===== src/rtl/vmem_port_arbiter_if.sv =====
// vmem_port_arbiter_if: requester ports, clear control and memory port-A bundle for the display-memory arbiter
interface vmem_port_arbiter_if #(
    parameter int AW = 3,
    parameter int DW = 32
);
    logic          p0_req;
    logic          p0_we;
    logic [AW-1:0] p0_addr;
    logic [DW-1:0] p0_wdata;
    logic          p0_ack;
    logic [DW-1:0] p0_rdata;
    logic          p1_req;
    logic          p1_we;
    logic [AW-1:0] p1_addr;
    logic [DW-1:0] p1_wdata;
    logic          p1_ack;
    logic [DW-1:0] p1_rdata;
    logic          clr_start;
    logic          clr_busy;
    logic          clr_done;
    logic          mem_ena;
    logic          mem_wea;
    logic [AW-1:0] mem_addra;
    logic [DW-1:0] mem_dina;
    logic [DW-1:0] mem_douta;

    modport slave (
        input  p0_req, p0_we, p0_addr, p0_wdata,
        output p0_ack, p0_rdata,
        input  p1_req, p1_we, p1_addr, p1_wdata,
        output p1_ack, p1_rdata,
        input  clr_start,
        output clr_busy, clr_done,
        output mem_ena, mem_wea, mem_addra, mem_dina,
        input  mem_douta
    );

    modport master (
        output p0_req, p0_we, p0_addr, p0_wdata,
        input  p0_ack, p0_rdata,
        output p1_req, p1_we, p1_addr, p1_wdata,
        input  p1_ack, p1_rdata,
        output clr_start,
        input  clr_busy, clr_done,
        input  mem_ena, mem_wea, mem_addra, mem_dina,
        output mem_douta
    );
endinterface


===== src/rtl/vmem_port_arbiter.sv =====
// vmem_port_arbiter: round-robin two-port arbiter with clear sequencer on display memory port A
module vmem_port_arbiter #(
    parameter int AW = 3,
    parameter int DW = 32,
    parameter int RD_LAT = 1,
    parameter logic [DW-1:0] FILL = DW'(32'h30)
) (
    input logic clk,
    input logic rst,
    vmem_port_arbiter_if.slave bus
);
    typedef enum logic [2:0] {IDLE, ACCESS, RWAIT, RESP, CLEAR} state_t;
    state_t state, nxt;
    logic clr_pend, last_grant, win, l_we, g_id, last_rd, last_clr, clr_done_q;
    logic [AW-1:0] l_addr, cnt;
    logic [DW-1:0] l_wdata, p0_rdata_q, p1_rdata_q;
    logic [2:0] wcnt;

    // port 1 wins when alone or when port 0 was the last one served
    assign g_id = !(bus.p0_req && (!bus.p1_req || last_grant));
    assign last_rd = wcnt == 3'(RD_LAT - 1);
    assign last_clr = cnt == {AW{1'b1}};

    always_comb begin
        nxt = state;
        case (state)
            IDLE:    nxt = (clr_pend || bus.clr_start) ? CLEAR : (bus.p0_req || bus.p1_req) ? ACCESS : IDLE;
            ACCESS:  nxt = l_we ? RESP : RWAIT;
            RWAIT:   nxt = last_rd ? RESP : RWAIT;
            RESP:    nxt = IDLE;
            CLEAR:   nxt = last_clr ? IDLE : CLEAR;
            default: nxt = IDLE;
        endcase
        bus.mem_ena = state == ACCESS || state == CLEAR;
        bus.mem_wea = state == CLEAR || (state == ACCESS && l_we);
        bus.mem_addra = state == CLEAR ? cnt : state == ACCESS ? l_addr : '0;
        bus.mem_dina = state == CLEAR ? FILL : state == ACCESS ? l_wdata : '0;
        bus.p0_ack = state == RESP && !win;
        bus.p1_ack = state == RESP && win;
        bus.clr_busy = state == CLEAR;
        bus.clr_done = clr_done_q;
        bus.p0_rdata = p0_rdata_q;
        bus.p1_rdata = p1_rdata_q;
    end

    always_ff @(posedge clk) begin
        if (rst) begin
            state <= IDLE;
            clr_pend <= 1'b0;
            last_grant <= 1'b1;
            win <= 1'b0;
            l_we <= 1'b0;
            l_addr <= '0;
            l_wdata <= '0;
            cnt <= '0;
            wcnt <= '0;
            clr_done_q <= 1'b0;
            p0_rdata_q <= '0;
            p1_rdata_q <= '0;
        end else begin
            state <= nxt;
            clr_pend <= (state == CLEAR || nxt == CLEAR) ? 1'b0 : clr_pend || bus.clr_start;
            clr_done_q <= state == CLEAR && last_clr;
            cnt <= state == CLEAR ? cnt + 1'b1 : '0;
            wcnt <= state == RWAIT ? wcnt + 1'b1 : '0;
            if (state == IDLE && nxt == ACCESS) begin
                win <= g_id;
                last_grant <= g_id;
                l_we <= g_id ? bus.p1_we : bus.p0_we;
                l_addr <= g_id ? bus.p1_addr : bus.p0_addr;
                l_wdata <= g_id ? bus.p1_wdata : bus.p0_wdata;
            end
            if (state == RWAIT && last_rd && !win) p0_rdata_q <= bus.mem_douta;
            if (state == RWAIT && last_rd && win) p1_rdata_q <= bus.mem_douta;
        end
    end
endmodule


===== src/flat_wrapper.sv =====
// flat-port wrapper written by rule: the top's interface ports become plain ports
module vmem_port_arbiter_flat 
#(
    parameter int AW = 3,
    parameter int DW = 32,
    parameter int RD_LAT = 1,
    parameter logic [DW-1:0] FILL = DW'(32'h30)
)
  (clk, rst, bus_p0_req, bus_p0_we, bus_p0_addr, bus_p0_wdata, bus_p0_ack, bus_p0_rdata, bus_p1_req, bus_p1_we, bus_p1_addr, bus_p1_wdata, bus_p1_ack, bus_p1_rdata, bus_clr_start, bus_clr_busy, bus_clr_done, bus_mem_ena, bus_mem_wea, bus_mem_addra, bus_mem_dina, bus_mem_douta);
  vmem_port_arbiter_if #(.AW(AW), .DW(DW)) bus_i ();
  input logic clk;
  input logic rst;
  input wire logic [$bits(bus_i.p0_req)-1:0] bus_p0_req;
  input wire logic [$bits(bus_i.p0_we)-1:0] bus_p0_we;
  input wire logic [$bits(bus_i.p0_addr)-1:0] bus_p0_addr;
  input wire logic [$bits(bus_i.p0_wdata)-1:0] bus_p0_wdata;
  output wire logic [$bits(bus_i.p0_ack)-1:0] bus_p0_ack;
  output wire logic [$bits(bus_i.p0_rdata)-1:0] bus_p0_rdata;
  input wire logic [$bits(bus_i.p1_req)-1:0] bus_p1_req;
  input wire logic [$bits(bus_i.p1_we)-1:0] bus_p1_we;
  input wire logic [$bits(bus_i.p1_addr)-1:0] bus_p1_addr;
  input wire logic [$bits(bus_i.p1_wdata)-1:0] bus_p1_wdata;
  output wire logic [$bits(bus_i.p1_ack)-1:0] bus_p1_ack;
  output wire logic [$bits(bus_i.p1_rdata)-1:0] bus_p1_rdata;
  input wire logic [$bits(bus_i.clr_start)-1:0] bus_clr_start;
  output wire logic [$bits(bus_i.clr_busy)-1:0] bus_clr_busy;
  output wire logic [$bits(bus_i.clr_done)-1:0] bus_clr_done;
  output wire logic [$bits(bus_i.mem_ena)-1:0] bus_mem_ena;
  output wire logic [$bits(bus_i.mem_wea)-1:0] bus_mem_wea;
  output wire logic [$bits(bus_i.mem_addra)-1:0] bus_mem_addra;
  output wire logic [$bits(bus_i.mem_dina)-1:0] bus_mem_dina;
  input wire logic [$bits(bus_i.mem_douta)-1:0] bus_mem_douta;
  assign bus_i.p0_req = bus_p0_req;
  assign bus_i.p0_we = bus_p0_we;
  assign bus_i.p0_addr = bus_p0_addr;
  assign bus_i.p0_wdata = bus_p0_wdata;
  assign bus_p0_ack = bus_i.p0_ack;
  assign bus_p0_rdata = bus_i.p0_rdata;
  assign bus_i.p1_req = bus_p1_req;
  assign bus_i.p1_we = bus_p1_we;
  assign bus_i.p1_addr = bus_p1_addr;
  assign bus_i.p1_wdata = bus_p1_wdata;
  assign bus_p1_ack = bus_i.p1_ack;
  assign bus_p1_rdata = bus_i.p1_rdata;
  assign bus_i.clr_start = bus_clr_start;
  assign bus_clr_busy = bus_i.clr_busy;
  assign bus_clr_done = bus_i.clr_done;
  assign bus_mem_ena = bus_i.mem_ena;
  assign bus_mem_wea = bus_i.mem_wea;
  assign bus_mem_addra = bus_i.mem_addra;
  assign bus_mem_dina = bus_i.mem_dina;
  assign bus_i.mem_douta = bus_mem_douta;
  vmem_port_arbiter #(.AW(AW), .DW(DW), .RD_LAT(RD_LAT), .FILL(FILL)) u_core (.clk(clk), .rst(rst), .bus(bus_i));
endmodule

===== config.mk =====
export PLATFORM = ihp-sg13g2
export DESIGN_NAME = vmem_port_arbiter_flat
export DESIGN_NICKNAME = d
export VERILOG_FILES = /design/src/rtl/vmem_port_arbiter_if.sv /design/src/rtl/vmem_port_arbiter.sv /design/src/flat_wrapper.sv
export SDC_FILE = /design/constraint.sdc
export NUM_CORES = 1
export LEC_CHECK = 0
export ABC_AREA = 1
export BUFFER_PORTS_ARGS = -buffer_cell sg13g2_buf_2
export CORE_ASPECT_RATIO = 0.6
export CORE_MARGIN = 18
export CORE_UTILIZATION = 48
export DETAILED_ROUTE_END_ITERATION = 7
export PLACE_DENSITY = 0.86
export SKIP_LAST_GASP = 1
export SLEW_MARGIN = 30
export SYNTH_ARGS = -nofsm -noshare
export SYNTH_HDL_FRONTEND = slang
export SYNTH_SLANG_ARGS = --single-unit

===== constraint.sdc =====
create_clock -name clk -period 1.15 [get_ports clk]
set_clock_uncertainty 0.15 [all_clocks]
set_input_delay 0.1725 -clock clk [delete_from_list [all_inputs] [get_ports clk]]
set_output_delay 0.1725 -clock clk [all_outputs]
set_load 0.03 [all_outputs]

Yosys cells after proc, flatten, opt, wreduce, memory -nomap -nowiden. Cells that the tools add are included.

Bits in registers: 113. Bits of input ports: 109.

Add/subtract/negate cells: 2. Equality and inequality tests: 7. Multiplexer cells: 13. Bitwise gates (word level): 2. Reduce and logical (&&, ||, !) cells: 23.

Operators with widths (number): $mux 32 (3); $mux 3 (5); $pmux 3 s4 (1); $eq 3x3->1 const B (3); $logic_and 1x1->1 (9); $add 3x1->3 const B (2); $eq 3x1->1 const B (2); $eq 3x2->1 const B (2); $logic_not 3->1 (2); $logic_or 1x1->1 (6); $reduce_or 2->1 (3); $mux 1 (4); $logic_not 1->1 (3); $not 1->1 (2).

Longest topological paths before layout. Gate-level depths: netlist of run 1.

Word-level depth: 7. Depth in mapped cells: 9. Gate-level depth less buffers: 7.

Worst setup path after synthesis of run 1. Ideal clock, no wire load.

Path kind: register -> output. Start point: register u_core.state[1]. End point: output bus_mem_dina[11]. Arrival time: 884 ps. Required time: 827 ps. Slack: -56 ps. Stages on the path, launching flop included: 7. Cell sequence: dfrbpq_1 > inv_1 > nand3_1 > buf_1 > buf_2 > buf_1 > nor2_1.

Cells in the longest elaborated chain, start to end: 3.

RTL lines: start, declared (RTL line vmem_port_arbiter.sv:13) `state_t state, nxt;`; start signal, assigned (RTL line vmem_port_arbiter.sv:61) `state <= nxt;`; $eq 3x1->1 (RTL line vmem_port_arbiter.sv:37) `bus.mem_dina = state == CLEAR ? FILL : state == ACCESS ? l_wdata : '0;`; $mux 32 (RTL line vmem_port_arbiter.sv:37); $mux 32 (*) (RTL line vmem_port_arbiter.sv:37); end, declared (RTL line flat_wrapper.sv:31) `output wire logic [$bits(bus_i.mem_dina)-1:0] bus_mem_dina;`.

Mark *: on every way between the ends. The rest lies on a longest branch, timed or not.

Worst setup path after layout of run 1.
Start point: register u_core.state[2]. End point: output bus_mem_addra[1].

Cells in the longest elaborated chain, start to end: 3.

RTL lines: $eq 3x1->1 (RTL line vmem_port_arbiter.sv:36) `bus.mem_addra = state == CLEAR ? cnt : state == ACCESS ? l_addr : '0;`; $mux 3 (RTL line vmem_port_arbiter.sv:36); $mux 3 (*) (RTL line vmem_port_arbiter.sv:36); end, declared (RTL line flat_wrapper.sv:30) `output wire logic [$bits(bus_i.mem_addra)-1:0] bus_mem_addra;`.

Marked as above.

==> impl_metrics.env, run 1 <==
export IMPL_diodes=0
export IMPL_start_util_pct=48.76
export IMPL_cts_htree_levels=5
export IMPL_slew_viol_final=0
export IMPL_setup_viol=147
export IMPL_status="complete, but fails checks"
export IMPL_nFillCells=717
export IMPL_cts_root_buf="buf_8"
export IMPL_p_leak_uw=0.4549
export IMPL_drc_errors=0
export IMPL_cts_sinks=113
export IMPL_worstRegToRegCells=11
export IMPL_num_vias=7864
export IMPL_ys_seq_area_share_pct=49.00
export IMPL_antenna_found_initial=0
export IMPL_first_pass_iters=5
export IMPL_grt_total_usage_pct=13.18
export IMPL_power_density_nw_per_um2=756.1
export IMPL_startpoint_type="register"
export IMPL_fmax_ghz=0.6171
export IMPL_pre_cts_slack_ns=-0.1242
export IMPL_hold_path_class="in -> reg"
export IMPL_clockBufferDepth=3
export IMPL_ys_seq_elements=113
export IMPL_finalCritPeriodShare_pct=140.9
export IMPL_finalHoldViolCount=0
export IMPL_gp_congestion=0.5818
export IMPL_synth_avg_cell_area_um2=13.37
export IMPL_tritoncts="done"
export IMPL_dr_wl_metal3_mm=14.78
export IMPL_worst_pin_slew_ns=0.2708
export IMPL_worst_endpoint_arrival_ns=1.30
export IMPL_drv_fanout=1
export IMPL_power_uw=14900
export IMPL_synth_area_um2=11300
export IMPL_grt_first_pass_wirelength_mm=54.28
export IMPL_grt_max_degree=17
export IMPL_tns_ns=-50.29
export IMPL_peakVddDrop_mv=16.78
export IMPL_rsz0062_at_grt="true"
export IMPL_nets=1530
export IMPL_port_buffers=213
export IMPL_wl_per_cell_um=27.78
export IMPL_die_h_um=154.8
export IMPL_ios=214
export IMPL_hold_depth=6
export IMPL_fin_ws_ns=-0.4705
export IMPL_cts_buffers=49
export IMPL_grt_pass1_vias=7361
export IMPL_via_per_inst=5.484
export IMPL_yosysWarnings=1
export IMPL_detailroute_wirelength_metal4_mm=4.364
export IMPL_synthCells=845
export IMPL_worstSkewPairLatency_ns=0.36
export IMPL_rows=31
export IMPL_final_antenna_net_count=0
export IMPL_required_ns=0.83
export IMPL_grt_ovfl_total=0
export IMPL_coreArea_um2=23170
export IMPL_drive_gt1_share_pct=32.98
export IMPL_fp_dieW_um=234.1
export IMPL_routed_wl_mm=39.84
export IMPL_die_area_um2=36240
export IMPL_timing_final_crit_period_ns=1.620
export IMPL_violations="max-fanout violations, negative setup slack"
export IMPL_drt_iter0_markers=749
export IMPL_worstPathMaxFanout=6
export IMPL_critPathKind="reg -> out"
export IMPL_post_dp_hpwl_mm=21.63
export IMPL_end_kind="primary output"
export IMPL_cap_violations=0
export IMPL_cts_clk_slew_worst_paths_ns=0.03
export IMPL_tap_cells=0
export IMPL_wl_metal2_mm=20.69
export IMPL_synth_distinct_cells=21
export IMPL_synthToLayoutAreaGrowth_pct=74.45
export IMPL_slew_headroom_pct=89.20
worst max-delay path, cell delays in order, from the launching register on:
cell      delay (ns)
dfrbpq_2        0.20
buf_8           0.08
inv_4           0.02
nand3_1         0.14
buf_8           0.14
buf_4           0.09
o21ai_1         0.11
buf_2           0.16
flip-flops by register name, indices dropped and copies added, names as in the netlist:
register             flops
u_core.bus.clr_done      1
u_core.bus.p0_rdata     32
u_core.bus.p1_rdata     32
u_core.clr_pend          1
u_core.cnt               3
u_core.l_addr            3
u_core.l_wdata          32
u_core.l_we              1
u_core.last_grant        1
u_core.state             3
u_core.wcnt              3
u_core.win               1
cells in the mapped netlist, drive strengths merged:
| master | count | area, um^2 |
|---|---|---|
| xnor2 | 1 | 14.52 |
| inv | 117 | 636.9 |
| tiehi | 1 | 7.258 |
| or2 | 1 | 9.072 |
| o21ai | 43 | 390.1 |
| buf | 55 | 571.5 |
| nor2 | 114 | 834.6 |
| nor4 | 1 | 10.89 |
| nor3 | 5 | 52.62 |
| nand2b | 65 | 589.7 |
| a21oi | 5 | 45.36 |
| nand3 | 69 | 626.0 |
| nand2 | 191 | 1393 |
| nor2b | 64 | 580.6 |
| dfrbpq | 113 | 5536 |
logic make-up after synthesis:
kind of cell / after synthesis / synth area share [%]
AOI/OAI and AO/OA: 48 / 3.854
xor gates and xnor gates: 1 / 0.1285
buffers and inverters: 172 / 10.70
DFF: 113 / 49.00
other: 1 / 0.06424
and+or+nand+nor: 510 / 36.26
power breakdown:
group          internal (uW)  total, uW  switching [uW]
Combinational           1550       3090            1550
Sequential              5800       5910             108
Clock                   4150       5900            1750
final cells by class:
cell class                      instances  area [um^2]  area share, %
Clock inverter                         15        81.65         0.4143
Timing Repair Buffer                  468         6133          31.11
Tie cell                              113        820.1          4.161
Multi-Input combinational cell        559         4977          25.25
Clock buffer                           49         1504          7.631
Inverter                              117        655.0          3.323
Sequential cell                       113         5539          28.10
placed cells by master (no fill, tap or decap):
cell type and n:
a21oi_1 2, a21oi_2 3, buf_1 61, buf_16 30, buf_2 225, buf_4 19, buf_8 75, dfrbpq_1 111
dfrbpq_2 2, dlygate4sd3_1 107, inv_1 128, inv_2 1, inv_4 3, nand2_1 135, nand2_2 56, nand2b_1 65
nand3_1 69, nor2_1 60, nor2_2 54, nor2b_1 63, nor2b_2 1, nor3_1 2, nor3_2 3, nor4_2 1
o21ai_1 43, or2_1 1, tiehi 113, xnor2_1 1
routing by layer:
layer / GRT usage (%) / vias up / part of all wire [%]
Metal5: 0 / - / 0.0075
Metal4: 1.420 / 2 / 11
Metal1: - / 3684 / -
Metal3: 17.73 / 488 / 37
Metal2: 35.92 / 3690 / 52
path summary, 6_finish.rpt:
check	startpoint	endpoint	slack, ns
max	u_core.state[2]	bus_mem_addra[1]	-0.47
min	rst	u_core.l_wdata[9]	0.1
max reg2reg	u_core.state[0]	u_core.bus.p0_rdata[27]	-0.40
min reg2reg	u_core.cnt[0]	u_core.cnt[0]	0.15
stage by stage:
stage | util (%) | hold WS, ns | cell area, um^2 | instances
2_1_floorplan | - | 0.09478 | 12110 | 957
3_3_place_gp | 62.96 | 0.1272 | 14590 | 1229
3_5_place_dp | 62.99 | 0.1256 | 14600 | 1230
4_1_cts | 82.63 | 0.05046 | 19150 | 1425
5_1_grt | 85.05 | 0.09150 | 19710 | 1434
6_report | 85.05 | 0.09568 | 19710 | 1434
what timing repair did:
item | CTS | global route
hold buffers | 107 | 0
endpoints found under the setup margin | 140 | 147
endpoints found under the hold margin | 108 | 0
resized for setup | 151 | 92
pin swaps | 36 | 19
setup buffers | 25 | 11
No activity file was read; power rests on OpenSTA's default activity.
==> inputs of run 2 (changes only) <==
ABC_AREA = default   (was 1)
CORE_UTILIZATION = 47   (was 48)
PLACE_DENSITY = 0.85   (was 0.86)
==> run 2 against run 1 <==
  * The flow still finishes with violations (max-fanout violations, negative setup slack)
  * Total power shrank 4.6%
  * Clock-buffer cell count is the same
  * Synthesized cell count shrank 29%
  * Sequential power shrank 1%
  * Fmax grew 1.1%
  * Worst setup slack gained 0.018 ns
  * Area after synthesis shrank 4.6%
  * Wire length grew 1.3%
  * Utilization grew 2.4 points
  * Via count shrank 11%
==> impl_metrics.env, run 2 <==
export IMPL_yosysWarnings=1
export IMPL_cts_buffers=49
export IMPL_gp_congestion=0.5757
export IMPL_maxUsedRoutingLayer="Metal5"
export IMPL_synthToLayoutAreaGrowth_pct=79.14
export IMPL_cts_htree_levels=5
export IMPL_hold_depth=5
export IMPL_yosys_cell_count_top_type="dfrbpq_1"
export IMPL_yosys_area_top_type="dfrbpq_1"
export IMPL_diodes=0
export IMPL_p_leak_uw=0.4397
export IMPL_final_cell_mix="191 x buf_2, 113 x tiehi, 110 x dfrbpq_1, 108 x buf_8, 106 x dlygate4sd3_1"
export IMPL_cts_clk_slew_worst_paths_ns=0.03
export IMPL_min_from="bus_p0_req"
export IMPL_r2r_slack_ns=-0.34
export IMPL_drive_gt1_share_pct=47.23
export IMPL_port_buffers=213
export IMPL_yosysTopAreaCellShare_pct=51.34
export IMPL_grt_pass1_vias=6902
export IMPL_coreArea_um2=22100
export IMPL_grt_ovfl_total=0
export IMPL_slew_viol_final=0
export IMPL_cp_cell_sequence="nor2b_2 -> nor2b_2 -> buf_8 -> buf_16 -> and2_1 -> buf_8"
export IMPL_synth_distinct_cells=32
export IMPL_drt_iter0_markers=758
export IMPL_wl_per_cell_um=34.33
export IMPL_synth_avg_cell_area_um2=18.09
export IMPL_end_kind="primary output"
export IMPL_die_h_um=153.3
export IMPL_synth_common_cells="113 x dfrbpq_1, 103 x nand2_1, 77 x a21oi_1"
export IMPL_slew_headroom_pct=88.86
export IMPL_multi_input_area_um2=4558
export IMPL_detailroute_wirelength_metal4_mm=3.192
export IMPL_clockBufferDepth=3
export IMPL_timing_final_crit_period_ns=1.603
export IMPL_finalHoldViolCount=0
export IMPL_peakVddDrop_mv=11.12
export IMPL_synthCells=596
export IMPL_mostFrequentLayoutCell="buf_2"
export IMPL_seq_area_um2=5541
export IMPL_timing_rr_start="u_core.state[0]"
export IMPL_nets=1271
export IMPL_timing_rr_end="u_core.l_wdata[23]"
export IMPL_hold_path_class="in -> reg"
export IMPL_grt_max_degree=17
export IMPL_tritoncts="done"
export IMPL_violations="max-fanout violations, negative setup slack"
export IMPL_start_util_pct=48.79
export IMPL_ys_seq_elements=113
export IMPL_drv_fanout=1
export IMPL_critPathKind="reg -> out"
export IMPL_first_pass_iters=5
export IMPL_fp_dieW_um=231.5
export IMPL_fmax_ghz=0.6240
export IMPL_worst_pin_slew_ns=0.2793
export IMPL_cts_root_buf="buf_8"
export IMPL_cts_sinks=113
export IMPL_worstRegToRegCells=9
export IMPL_finalCritPeriodShare_pct=139.4
export IMPL_wl_metal2_mm=21.96
export IMPL_cp_top_family="simple AND/OR/NAND/NOR gates"
export IMPL_num_vias=6981
export IMPL_routed_wl_mm=40.34
export IMPL_antenna_found_initial=0
export IMPL_via_per_inst=5.941
export IMPL_path_buf_inv=3
export IMPL_power_uw=14220
export IMPL_rsz0062_at_grt="true"
export IMPL_grt_first_pass_wirelength_mm=54.72
export IMPL_startpoint_type="register"
export IMPL_synth_area_um2=10780
export IMPL_die_area_um2=35500
export IMPL_nFillCells=595
export IMPL_power_density_nw_per_um2=736.1
export IMPL_min_to="u_core.l_wdata[6]"
export IMPL_final_antenna_net_count=0
export IMPL_dr_wl_metal3_mm=15.16
export IMPL_grt_total_usage_pct=13.67
export IMPL_whs_ns=0.06726
export IMPL_worst_endpoint_arrival_ns=1.28
export IMPL_synth_area_leaders="dfrbpq_1 51%, a21oi_2 8.3%, nand2_1 6.9%"
export IMPL_max_stage_delay_ns=0.18
export IMPL_required_ns=0.83
export IMPL_ys_seq_area_share_pct=51.34
export IMPL_fin_ws_ns=-0.4526
export IMPL_worstPathMaxFanout=8
export IMPL_worstSkewPairLatency_ns=0.36
export IMPL_post_dp_hpwl_mm=21.72
export IMPL_ios=214
export IMPL_ys_flop_type="dfrbpq_1"
export IMPL_status="complete, but fails checks"
export IMPL_tap_cells=0
export IMPL_drc_errors=0
export IMPL_slowest_stage="dfrbpq_2"
export IMPL_rows=30
export IMPL_cap_violations=0
export IMPL_setup_viol=150
export IMPL_post_route_util_pct=87.41
run 2: cell count changes in the layout (fill, tap and decap cells not counted), sizes merged, moves of 55 or more:
| cell | previous run | this run |
|---|---|---|
| a21oi | 5 | 139 |
| inv | 132 | 20 |
| nand2 | 191 | 136 |
| nand2b | 65 | 3 |
| nor2 | 114 | 7 |
| nor2b | 64 | 2 |
run 2: through the flow:
| stage | std cells | cell area [um^2] | worst slack, ns | setup TNS [ns] |
|---|---|---|---|---|
| floorplan | 708 | 11600 | 0.02360 | 0 |
| global placement | 981 | 13750 | -0.03774 | -0.5312 |
| detailed placement | 981 | 13750 | -0.06203 | -2.261 |
| CTS | 1169 | 18670 | -0.4008 | -22.74 |
| global route | 1175 | 19320 | -0.5053 | -49.61 |
| finish | 1175 | 19320 | -0.4526 | -41.71 |
run 2: how the worst max path moves through the flow:
stage | start | end | slack [ns] | cells past startpoint
5_1_grt | u_core.state[0] | bus_mem_dina[25] | -0.51 | 6
6_report | u_core.state[0] | bus_mem_dina[27] | -0.45 | 6
4_1_cts | u_core.state[0] | bus_mem_dina[27] | -0.40 | 6
2_1_floorplan | u_core.state[1] | bus_mem_addra[0] | 0.02 | 6
3_3_place_gp | u_core.state[0] | u_core.bus.p1_rdata[11] | -0.04 | 8
3_5_place_dp | u_core.state[0] | u_core.bus.p1_rdata[6] | -0.06 | 8
run 2: cells by family (layout without fill, tap and decap cells):
logic type | count (synthesis) | after routing | share of synthesized area, %
simple gates | 235 | 235 | 18.96
compound gates | 184 | 184 | 18.79
flops | 113 | 113 | 51.34
buf+inv | 59 | 526 | 10.30
xor+xnor | 4 | 4 | 0.5385
other cells | 1 | 113 | 0.06731
run 2: area by class of cell:
type | count | area share (%)
multi-input combinational | 423 | 23.60
clock buffer | 49 | 7.787
tie | 113 | 4.246
timing repair buffer | 457 | 35.08
clock inverter | 15 | 0.4227
sequential | 113 | 28.69
inverter | 5 | 0.1785
run 2: repair_timing:
action	CTS	global route
hold buffers	106	0
setup buffers	20	7
endpoints found under the hold margin	101	0
pin swaps	24	22
gates resized for setup	181	98
endpoints found under the setup margin	131	150
run 2: report_power, final:
part / internal, uW / total [uW] / switching (uW)
Clock: 4160 / 5960 / 1800
Sequential: 5690 / 5830 / 134
Combinational: 1300 / 2430 / 1140
run 2: layer usage:
metal	vias to the layer above	GRT usage [%]
Metal3	435	18.35
Metal2	3386	37.38
Metal5	-	0
Metal4	10	1.428
Metal1	3150	-
run 2: worst min-delay path, cell delays in order:
cell and delay [ns]:
buf_2 0.06, buf_1 0.08, buf_2 0.12, nand3_1 0.05
a21oi_1 0.06
==> inputs of run 3 (changes only) <==
TNS_END_PERCENT = 1   (was default)
==> run 3 against run 2 <==
  * The run still ends with max-fanout violations, negative setup slack unresolved
  * Utilization decreased by 9.1 points
  * Sequential cell count unchanged
  * Clock-buffer cell count is the same
  * Total power shrank 5.8%
  * Non-clock buffer count fell by 22
  * Worst hold slack worse by 0.0048 ns
  * Via count shrank 7.8%
  * Combinational power decreased by 28%
  * Wire length down 15%
  * Die area is the same
  * Final cell count fell by 1.9%
  * Critical path depth did not move
  * Highest routed layer unchanged
==> impl_metrics.env, run 3 (same netlist as run 2, synthesis figures left out) <==
export IMPL_die_h_um=153.3
export IMPL_cts_buffers=49
export IMPL_coreArea_um2=22100
export IMPL_hold_path_class="in -> reg"
export IMPL_wl_per_cell_um=29.82
export IMPL_grt_max_degree=17
export IMPL_tap_cells=0
export IMPL_drive_gt1_share_pct=37.29
export IMPL_diodes=0
export IMPL_status="complete, but fails checks"
export IMPL_die_area_um2=35500
export IMPL_drv_fanout=1
export IMPL_finalHoldViolCount=0
export IMPL_p_leak_uw=0.4927
export IMPL_worst_endpoint_arrival_ns=1.22
export IMPL_ios=214
export IMPL_final_cell_mix="222 x buf_2, 113 x tiehi, 112 x dfrbpq_1, 106 x dlygate4sd3_1, 103 x nand2_1"
export IMPL_worstSkewPairLatency_ns=0.36
export IMPL_detailroute_wirelength_metal4_mm=2.562
export IMPL_grt_pass1_vias=6635
export IMPL_nets=1249
export IMPL_grt_total_usage_pct=12.30
export IMPL_synthToLayoutAreaGrowth_pct=60.51
export IMPL_worstPathMaxFanout=8
export IMPL_antenna_found_initial=0
export IMPL_tns_ns=-25.39
export IMPL_rows=30
export IMPL_mostFrequentLayoutCell="buf_2"
export IMPL_via_per_inst=5.580
export IMPL_first_pass_iters=5
export IMPL_peakVddDrop_mv=12.93
export IMPL_fmax_ghz=0.6466
export IMPL_slew_headroom_pct=89.13
export IMPL_cap_violations=0
export IMPL_startpoint_type="register"
export IMPL_required_ns=0.83
export IMPL_final_antenna_net_count=0
export IMPL_min_from="bus_p0_req"
export IMPL_drt_iter0_markers=513
export IMPL_power_uw=13400
export IMPL_fin_ws_ns=-0.3965
export IMPL_timing_rr_start="u_core.state[0]"
export IMPL_clockBufferDepth=3
export IMPL_finalCritPeriodShare_pct=134.5
export IMPL_violations="max-fanout violations, negative setup slack"
export IMPL_drc_errors=0
export IMPL_r2r_slack_ns=-0.23
export IMPL_timing_final_crit_period_ns=1.546
export IMPL_cts_sinks=113
export IMPL_nFillCells=808
export IMPL_port_buffers=213
export IMPL_cts_root_buf="buf_8"
export IMPL_post_dp_hpwl_mm=21.72
export IMPL_tritoncts="done"
export IMPL_setup_viol=143
export IMPL_routed_wl_mm=34.38
export IMPL_worst_pin_slew_ns=0.2725
export IMPL_maxUsedRoutingLayer="Metal5"
export IMPL_critPathKind="reg -> out"
export IMPL_fp_dieW_um=231.5
export IMPL_start_util_pct=48.79
export IMPL_num_vias=6434
export IMPL_cts_clk_slew_worst_paths_ns=0.02
export IMPL_dr_wl_metal3_mm=13.40
export IMPL_power_density_nw_per_um2=774.3
export IMPL_gp_congestion=0.5757
export IMPL_rsz0062_at_grt="true"
export IMPL_post_route_util_pct=78.32
export IMPL_cp_startpoint="u_core.state[1]"
export IMPL_end_kind="primary output"
export IMPL_dpl_instance_area_um2=13750
export IMPL_cts_htree_levels=5
export IMPL_grt_first_pass_wirelength_mm=49.69
export IMPL_grt_ovfl_total=0
export IMPL_design_area_um2=17310
export IMPL_wl_metal2_mm=18.33
export IMPL_slew_viol_final=0
run 3: changes by cell type in the layout (fill, tap and decap cells not counted), sizes merged:
cell | previous run | this run
buf | 400 | 378
run 3: layout make-up:
| type | instances | area, um^2 | share of cell area (%) |
|---|---|---|---|
| sequential | 113 | 5538 | 31.99 |
| timing repair buffer | 435 | 5184 | 29.95 |
| multi-input combinational | 423 | 4148 | 23.96 |
| clock buffer | 49 | 1504 | 8.691 |
| tie | 113 | 820.1 | 4.738 |
| clock inverter | 15 | 81.65 | 0.4717 |
| inverter | 5 | 32.66 | 0.1887 |
run 3: metal layers:
layer / GRT usage (%) / vias up
Metal1: - / 3101
Metal2: 32.17 / 2969
Metal3: 17.47 / 341
Metal4: 1.515 / 23
Metal5: 0 / -
run 3: final timing paths:
path	endpoint	cells after the start
min	u_core.l_wdata[6]	5
max reg2reg	u_core.l_wdata[27]	8
max	bus_mem_dina[25]	6
min reg2reg	u_core.bus.p1_rdata[4]	2
run 3: report_power, final:
part	switching (uW)	total [uW]	internal, uW
Clock	1700	5850	4150
Sequential	123	5820	5690
Combinational	908	1740	827
Total	2730	13400	10700
run 3: through the flow:
stage	hold WS, ns	setup WS (ns)	instances
final	0.06244	-0.3965	1153
after detailed placement	0.1419	-0.06203	981
after floorplan	0.1214	0.02360	708
after global routing	0.04087	-0.4866	1153
after CTS	0.02512	-0.4051	1153
after global placement	0.1341	-0.03774	981
run 3: timing repair:
item	4_1_cts	5_1_grt
hold endpoints to repair	101	0
gates resized for setup	19	15
hold buffers	106	0
setup buffers	2	0
setup endpoints to repair	131	146
run 3: worst max-delay path: stages, from the launching register on:
cell	delay, ns
dfrbpq_1	0.24
buf_1	0.11
nor2b_2	0.10
buf_8	0.12
buf_16	0.08
and2_2	0.12
buf_8	0.09
